### config.mk
export PLATFORM = ihp-sg13g2
export DESIGN_NAME = fetch_stage
export DESIGN_NICKNAME = d
export VERILOG_FILES = /design/src/rtl/fetch_stage.sv
export SDC_FILE = /design/constraint.sdc
export NUM_CORES = 1
export LEC_CHECK = 0
export BUFFER_PORTS_ARGS = -buffer_cell sg13g2_buf_2
export CORE_MARGIN = 17
export CORE_UTILIZATION = 50
export DETAILED_ROUTE_END_ITERATION = 12
export PLACE_DENSITY_LB_ADDON = 0.05
export SETUP_SLACK_MARGIN = 0.5
export SLEW_MARGIN = 40
export SYNTH_ARGS = -nofsm -noshare
export SYNTH_HDL_FRONTEND = slang
export SYNTH_SLANG_ARGS = --single-unit
export TNS_END_PERCENT = 1
### constraint.sdc
create_clock -name clk -period 1.6 [get_ports clk]
set_input_delay 0.08 -clock clk [delete_from_list [all_inputs] [get_ports clk]]
set_output_delay 0.08 -clock clk [all_outputs]
set_load 0.005 [all_outputs]
### src/rtl/fetch_stage.sv
// Instruction-fetch stage: owns the PC, drives the instruction-memory address and
// registers the returned word into the IF/ID pipeline register.
module fetch_stage #(
  parameter logic [31:0] RESET_PC  = 32'h0000_0000,
  parameter logic [31:0] NOP_INSTR = 32'h0000_0000,
  parameter int          CNT_W     = 16
) (
  input  logic             clk,
  input  logic             rst_n,
  input  logic [31:0]      instruction,
  input  logic             stall,
  input  logic             flush,
  input  logic             branch_taken,
  input  logic [31:0]      branch_target,
  input  logic             jump,
  input  logic [25:0]      jump_index,
  output logic [31:0]      read_address,
  output logic [31:0]      pc,
  output logic [31:0]      if_id_instr,
  output logic [31:0]      if_id_pc_plus4,
  output logic             if_id_valid,
  output logic             misaligned,
  output logic [CNT_W-1:0] fetch_count,
  output logic [1:0]       fsm_state
);

  typedef enum logic [1:0] {
    BOOT = 2'd0,
    RUN  = 2'd1,
    HALT = 2'd2
  } state_t;

  state_t      state;
  logic [31:0] pc_plus4;

  assign pc_plus4     = pc + 32'd4;
  assign read_address = pc;
  assign fsm_state    = state;

  // Redirects (jump, branch) outrank stall and flush; a bubble keeps if_id_pc_plus4.
  always_ff @(posedge clk or negedge rst_n) begin
    if (!rst_n) begin
      state          <= BOOT;
      pc             <= RESET_PC;
      if_id_instr    <= NOP_INSTR;
      if_id_pc_plus4 <= 32'd0;
      if_id_valid    <= 1'b0;
      misaligned     <= 1'b0;
      fetch_count    <= '0;
    end else begin
      case (state)
        BOOT: begin
          state <= RUN;
        end
        RUN: begin
          if (jump) begin
            pc          <= {pc_plus4[31:28], jump_index, 2'b00};
            if_id_instr <= NOP_INSTR;
            if_id_valid <= 1'b0;
          end else if (branch_taken) begin
            if_id_instr <= NOP_INSTR;
            if_id_valid <= 1'b0;
            if (branch_target[1:0] == 2'b00) begin
              pc <= branch_target;
            end else begin
              misaligned <= 1'b1;
              state      <= HALT;
            end
          end else if (stall) begin
            if (flush) begin
              if_id_instr <= NOP_INSTR;
              if_id_valid <= 1'b0;
            end
          end else if (flush) begin
            pc          <= pc_plus4;
            if_id_instr <= NOP_INSTR;
            if_id_valid <= 1'b0;
          end else begin
            pc             <= pc_plus4;
            if_id_instr    <= instruction;
            if_id_pc_plus4 <= pc_plus4;
            if_id_valid    <= 1'b1;
            fetch_count    <= fetch_count + 1'b1;
          end
        end
        HALT: begin
          if_id_instr <= NOP_INSTR;
          if_id_valid <= 1'b0;
        end
        default: begin
          state <= HALT;
        end
      endcase
    end
  end

endmodule

==> results of run 1 <==
## critical path, cell delays in order, from the launching register on
cell and delay, ns:
sg13g2_dfrbpq_1 0.20, sg13g2_nand2b_1 0.11, sg13g2_buf_1 0.11, sg13g2_nor4_2 0.14, sg13g2_buf_2 0.13, sg13g2_buf_4 0.12
sg13g2_buf_2 0.13, sg13g2_buf_4 0.14, sg13g2_a22oi_1 0.09, sg13g2_inv_1 0.05
## power by group through the flow
| stage | registers (mW) | clock network (mW) | logic [mW] |
|---|---|---|---|
| 6_report | 5.03 | 4.17 | 2.07 |
| 5_1_grt | 5.09 | 4.36 | 2.26 |
| 4_1_cts | 5.02 | 4.17 | 2.06 |
| 3_5_place_dp | 5.05 | 0 | 1.90 |
| 3_3_place_gp | 5.03 | 0 | 1.87 |
| 2_1_floorplan | 4.96 | 0 | 0.998 |
## area by class of cell
type	instances	area, um^2	share of cell area, %
Clock buffer	49	1500	9.48
Clock inverter	12	65.3	0.412
Inverter	45	245	1.54
Multi-Input combinational cell	404	4250	26.8
Sequential cell	116	5710	36.0
Timing Repair Buffer	420	4100	25.8
## state kept, by name (all words and copies together) (netlist names)
name and count:
fetch_count 16, if_id_pc_plus4 32, if_id_valid 1, misaligned 1
fsm_state 2, pc 32, if_id_instr 32
## cell families after synthesis
kind of cell / Yosys count / synth area share, %
AOI/OAI and AO/OA: 153 / 14.4
xor gates and xnor gates: 44 / 5.89
buffers and inverters: 135 / 8.75
DFF: 116 / 52.4
muxes: 9 / 1.51
and+or+nand+nor: 198 / 17.1
## stage by stage
stage                     setup slack [ns]  instances  utilization, %
final                                0.257       1046            75.2
after CTS                            0.310       1042            74.9
after detailed placement           0.00800        910            62.3
after floorplan                      0.254        655               -
after global routing                 0.173       1046            75.2
after global placement              0.0845        910            62.3
## how the worst max path moves through the flow
stage / to / from / slack (ns) / depth (start not counted)
after floorplan: pc[15]$_DFFE_PN0P_ / pc[2]$_DFFE_PN0P_ / 0.25 / 6
after global placement: if_id_instr[28]$_DFFE_PN0P_ / branch_taken / 0.08 / 9
after detailed placement: if_id_instr[9]$_DFFE_PN0P_ / jump / 0.008 / 9
after CTS: pc[14]$_DFFE_PN0P_ / pc[9]$_DFFE_PN0P_ / 0.31 / 8
after global routing: if_id_pc_plus4[24]$_DFFE_PN0P_ / pc[7]$_DFFE_PN0P_ / 0.17 / 8
final: if_id_instr[5]$_DFFE_PN0P_ / fsm_state[1]$_DFFE_PN0P_ / 0.26 / 9
## metal layers
metal	global-route usage (%)	up-vias	share of wire, %
Metal5	0	-	0.0065
Metal4	0.423	2	3.9
Metal3	18.4	183	43
Metal2	32.6	2889	53
Metal1	-	3095	-
## what timing repair did
action / CTS / global route
cloned: 0 / 0
hold endpoints to repair: 49 / 0
gates resized for setup: 32 / 6
pin swaps: 18 / 11
setup buffers: 22 / 4
hold buffers: 49 / 0
setup endpoints to repair: 113 / 113
## cells in the mapped netlist, types with 16 or more instances
cell type,n
sg13g2_inv_1,45
sg13g2_nand4_1,23
sg13g2_nor2_1,28
sg13g2_nand2_1,50
sg13g2_a21o_1,16
sg13g2_a21oi_1,28
sg13g2_buf_1,82
sg13g2_xor2_1,17
sg13g2_nand3_1,28
sg13g2_o21ai_1,54
sg13g2_dfrbpq_1,116
sg13g2_a22oi_1,50
sg13g2_xnor2_1,27
==> impl_metrics.py, run 1 <==
metrics = {
    "placement": {
        "place.gp.congestion": 0.587,
        "portBuffers": 243,
        "total_placed_instance_area_um2": 13100,
        "post-dp-hpwl_mm": 22.5,
    },
    "synthesis": {
        "synth_top_cell_area_share_pct": 52.4,
        "synth_top_area_cell": "sg13g2_dfrbpq_1",
        "syn_avg_cell_area_um2": 16.6,
        "synth_area_um2": 10800,
        "synthesis.yosys.warnings": 1,
        "post_synth_main_area_contributors": "sg13g2_dfrbpq_1 52%, sg13g2_buf_1 5.5%, sg13g2_a22oi_1 5.0%",
        "ys_ff_latch": 116,
        "synth_cell_types": 30,
        "synth_nets": 751,
        "ys.flop_type": "sg13g2_dfrbpq_1",
        "postSynthCellCount": 655,
        "ys_seq_area_share_pct": 52.4,
    },
    "timing": {
        "worst_slew_pin_slew_ns": 0.459,
        "clock.fmax_ghz": 0.745,
        "finalSetupTns_ns": 0,
        "rsz0062_at_grt": "yes",
        "layout_min_cycle_time_ns": 1.34,
        "final-hold-violation-count": 0,
        "setup_viol_count_final": 0,
        "final_cycle_share_pct": 83.9,
        "drv_fanout": 1,
        "finalMaxSlewViolations": 0,
        "slew_hr_pct": 81.7,
        "finalClockSkew_ns": 0.0113,
        "hold_slack_ns": 0.0119,
    },
    "critical_path": {
        "crit_type": "flip-flop to flip-flop",
        "crit-reg2reg-capture": "if_id_instr[5]$_DFFE_PN0P_",
        "worst-endpoint-required_ns": 1.84,
        "reg2reg_from": "fsm_state[1]$_DFFE_PN0P_",
        "worst-endpoint-arrival_ns": 1.58,
        "worst_r2r_path_depth": 9,
        "crit_path_end_kind": "flip-flop",
        "reg2reg_setup_slack_ns": 0.26,
        "critical_path.startpoint_type": "flip-flop",
        "worst-path-max-fanout": 8,
    },
    "floorplan": {
        "dieArea_um2": 32900,
        "chipWidth_um": 181,
        "nWellTaps": 0,
        "design.portCount": 244,
        "die_h_um": 181,
        "initial_core_util_pct": 51.4,
        "placementRows": 38,
        "core_area_um2": 21100,
    },
    "cells_and_area": {
        "areaGrowthSynthToFinish_pct": 46.2,
        "post_route_cells_drive_above_1_share_pct": 32.8,
        "mostFrequentLayoutCell": "sg13g2_buf_2",
        "antenna-diode-count": 0,
        "fillers": 914,
        "final_area_um2": 15900,
        "layout_common_cells": "259 x sg13g2_buf_2, 102 x sg13g2_dfrbpq_1, 101 x sg13g2_buf_1",
        "final_stage_net_count": 1132,
    },
    "outcome": {
        "outcome": "finished, violations left",
        "failing_checks": "fanout limit",
    },
    "power": {
        "share_seq_of_total_power_pct": 44.6,
        "power_per_cell_area_nw_per_um2": 710,
        "p_leak_nw": 467,
        "power_share_of_the_combinational_group_pct": 18.3,
        "switchingPower_mw": 2.60,
        "post-layout-total-power_mw": 11.3,
        "switching_share_pct": 23.1,
        "internal_power_component_mw": 8.67,
        "ir_drop_v": 0.0121,
        "share_clk_of_total_power_pct": 37.0,
    },
    "drt": {
        "finalWirelength_mm": 30.9,
        "num_vias": 6169,
        "detailroute.wirelength.metal3_mm": 13.2,
        "detail_route.drc_violations": 0,
        "detailroute.wirelength.metal4_mm": 1.22,
        "wl_per_cell_um": 29.6,
        "route.detailed.vias_per_inst": 5.90,
        "drt_first_iter_violations": 428,
        "drt-metal2-wl_mm": 16.5,
        "drt_pass1_iterations": 5,
        "detail_route_antenna_nets": 0,
    },
    "hold_path": {
        "min_from": "jump_index[17]",
        "hp-class": "primary input to flip-flop",
        "min_to": "pc[19]$_DFFE_PN0P_",
        "hold_depth": 4,
    },
    "clock_network": {
        "worstSkewPairLatency_ns": 0.36,
        "clk_transition_reported_paths_ns": 0.02,
        "tritoncts": "built",
        "cts-buffers-inserted": 49,
        "cts_htree_levels": 5,
        "root_buffer": "sg13g2_buf_8",
        "cts_buffer_depth": 3,
        "clock_sinks": 116,
    },
    "grt": {
        "antenna_found_initial": 0,
        "global_route_usage_over_all_layers_pct": 12.4,
        "grt_overflow": 0,
        "grt_max_degree": 17,
        "vias_in_the_first_global_route": 6253,
        "grt_first_pass_wirelength_mm": 46.7,
    },
    "job": {
        "max_cap_violations": 0,
    },
}
Note: power is estimated with default switching activity, not from simulation.
==> run 2, diff against run 1 <==
==> constraint.sdc (replaced) <==
create_clock -name clk -period 1.3 [get_ports clk]
set_input_delay 0.065 -clock clk [delete_from_list [all_inputs] [get_ports clk]]
set_output_delay 0.065 -clock clk [all_outputs]
set_load 0.005 [all_outputs]
==> run 2 against run 1 <==
  * Sequential power rose by 21%
  * The flow finishes with violations (fanout limit, setup timing)
  * Critical endpoint is now fetch_count[11]$_DFFE_PN0P_
  * Largest cell class unchanged
  * Power rose by 32%
  * Critical path type unchanged
  * Flip-flop and latch count did not move
  * Combinational power rose by 76%
  * Clock power rose by 24%
==> impl_metrics.py, run 2 (synthesis gave the netlist of run 1 again) <==
metrics = {
    "grt": {
        "global_route_usage_over_all_layers_pct": 12.5,
        "grt_max_degree": 17,
        "grt_first_pass_wirelength_mm": 47.1,
        "antenna_found_initial": 0,
        "grt_overflow": 0,
        "vias_in_the_first_global_route": 6354,
    },
    "timing": {
        "setup_viol_count_final": 2,
        "rsz0062_at_grt": "yes",
        "final-hold-violation-count": 0,
        "final_cycle_share_pct": 101,
        "finalClockSkew_ns": 0.00958,
        "finalMaxSlewViolations": 0,
        "worst_slew_pin_slew_ns": 0.286,
        "finalSetupTns_ns": -0.0156,
        "slew_hr_pct": 88.6,
        "clock.fmax_ghz": 0.764,
        "setup_slack_ns": -0.00923,
        "layout_min_cycle_time_ns": 1.31,
        "drv_fanout": 1,
    },
    "floorplan": {
        "design.portCount": 244,
        "dieArea_um2": 32900,
        "initial_core_util_pct": 51.4,
        "nWellTaps": 0,
        "placementRows": 38,
        "die_h_um": 181,
        "core_area_um2": 21100,
        "chipWidth_um": 181,
    },
    "placement": {
        "total_placed_instance_area_um2": 13500,
        "place.gp.congestion": 0.571,
        "post-dp-hpwl_mm": 22.5,
        "portBuffers": 243,
        "placed_cells_incl_taps": 943,
    },
    "cells_and_area": {
        "areaGrowthSynthToFinish_pct": 57.8,
        "reg.largest.list": "if_id_instr (32), if_id_pc_plus4 (32), pc (32)",
        "multi_input_gate_area_in_the_final_layout_um2": 4290,
        "final_area_um2": 17100,
        "post-route-util_pct": 81.1,
        "antenna-diode-count": 0,
        "mostFrequentLayoutCell": "sg13g2_buf_2",
        "post_route_cells_drive_above_1_share_pct": 38.2,
        "final_stage_net_count": 1154,
        "fillers": 754,
        "ff_latch_area_um2": 5720,
        "finish.cell_count_without_fillers": 1068,
        "layout_common_cells": "258 x sg13g2_buf_2, 93 x sg13g2_dfrbpq_1, 73 x sg13g2_buf_8",
    },
    "drt": {
        "wl_per_cell_um": 31.1,
        "detail_route_antenna_nets": 0,
        "drt_first_iter_violations": 504,
        "detail_route.drc_violations": 0,
        "drt_pass1_iterations": 5,
        "finalWirelength_mm": 33.2,
        "route.detailed.vias_per_inst": 6.04,
        "num_vias": 6452,
    },
    "job": {
        "max_cap_violations": 0,
    },
    "clock_network": {
        "cts-buffers-inserted": 49,
        "clk_transition_reported_paths_ns": 0.02,
        "cts_buffer_depth": 3,
        "clock_sinks": 116,
        "tritoncts": "built",
        "worstSkewPairLatency_ns": 0.37,
        "root_buffer": "sg13g2_buf_8",
        "cts_htree_levels": 5,
    },
    "power": {
        "post-layout-total-power_mw": 14.9,
        "p_leak_nw": 445,
        "power_per_cell_area_nw_per_um2": 871,
        "ir_drop_v": 0.0455,
    },
    "hold_path": {
        "hold_depth": 4,
        "hp-class": "primary input to flip-flop",
        "min_to": "pc[27]$_DFFE_PN0P_",
        "min_from": "branch_target[27]",
    },
    "critical_path": {
        "critical-path-max-stage-delay_ns": 0.31,
        "worst-endpoint-arrival_ns": 1.54,
        "path_cells": "nand2b_1 -> or4_2 -> nor4_2 -> buf_2 -> nand2_1 -> xnor2_1",
        "timing.critical_path.slowest_stage_cell": "sg13g2_or4_2",
        "critical_path_buf_inv_count": 1,
        "worst-path-max-fanout": 5,
        "worst_r2r_path_depth": 6,
        "crit_path_end_kind": "flip-flop",
        "worst-endpoint-required_ns": 1.54,
        "critical_path.startpoint_type": "flip-flop",
        "reg2reg_from": "fsm_state[0]$_DFFE_PN0P_",
        "crit_type": "flip-flop to flip-flop",
        "reg2reg_setup_slack_ns": -0.009,
        "crit-reg2reg-capture": "fetch_count[11]$_DFFE_PN0P_",
        "critical-path-top-delay-family": "simple AND/OR/NAND/NOR gates",
    },
    "outcome": {
        "failing_checks": "fanout limit, setup timing",
        "outcome": "finished, violations left",
    },
}
==> run 2: layout make-up <==
type                       count  share of cell area (%)
clock buffer                  49                    8.79
multi-input combinational    404                    25.1
timing repair buffer         442                    30.9
clock inverter                12                   0.382
inverter                      45                    1.43
sequential                   116                    33.4
==> run 2: worst max-delay path by stage <==
stage / start / endpoint / cells after the start
global route: fsm_state[1]$_DFFE_PN0P_ / fetch_count[11]$_DFFE_PN0P_ / 6
floorplan: pc[2]$_DFFE_PN0P_ / pc[15]$_DFFE_PN0P_ / 6
global placement: pc[12]$_DFFE_PN0P_ / if_id_pc_plus4[24]$_DFFE_PN0P_ / 7
finish: fsm_state[0]$_DFFE_PN0P_ / fetch_count[11]$_DFFE_PN0P_ / 6
detailed placement: pc[12]$_DFFE_PN0P_ / if_id_pc_plus4[24]$_DFFE_PN0P_ / 7
CTS: pc[18]$_DFFE_PN0P_ / if_id_pc_plus4[24]$_DFFE_PN0P_ / 7
==> run 2: metrics by stage <==
stage,hold slack [ns],setup slack (ns)
floorplan,0.162,-0.0461
global placement,0.240,0.0204
detailed placement,0.245,-0.0631
CTS,0.0000701,0.0145
global route,0.0145,-0.0848
finish,0.00957,-0.00923
==> run 2: worst register-to-register path, delay by kind of cell (launching register included) <==
family	cells	stage delay [ns]
buffers and inverters	1	0.16
xor gates and xnor gates	1	0.11
DFF	1	0.20
and+or+nand+nor	4	0.70
==> run 2: repair_timing <==
action / in CTS / in global routing
hold buffers: 61 / 0
pin swaps: 5 / 56
setup endpoints to repair: 172 / 179
setup buffers: 3 / 0
hold endpoints to repair: 53 / 0
resized for setup: 9 / 146
==> run 2: metal layers <==
metal | vias to the layer above | global-route usage, % | wire [um]
Metal5 | - | 0 | 24
Metal1 | 3143 | - | -
Metal4 | 3 | 0.218 | 1580
Metal3 | 268 | 19.0 | 14100
Metal2 | 3038 | 32.3 | 17600
==> run 2: power breakdown <==
group	internal [mW]	switching [mW]
registers	5.78	0.309
clock network	3.67	1.51
logic	2.02	1.61
total	11.5	3.43
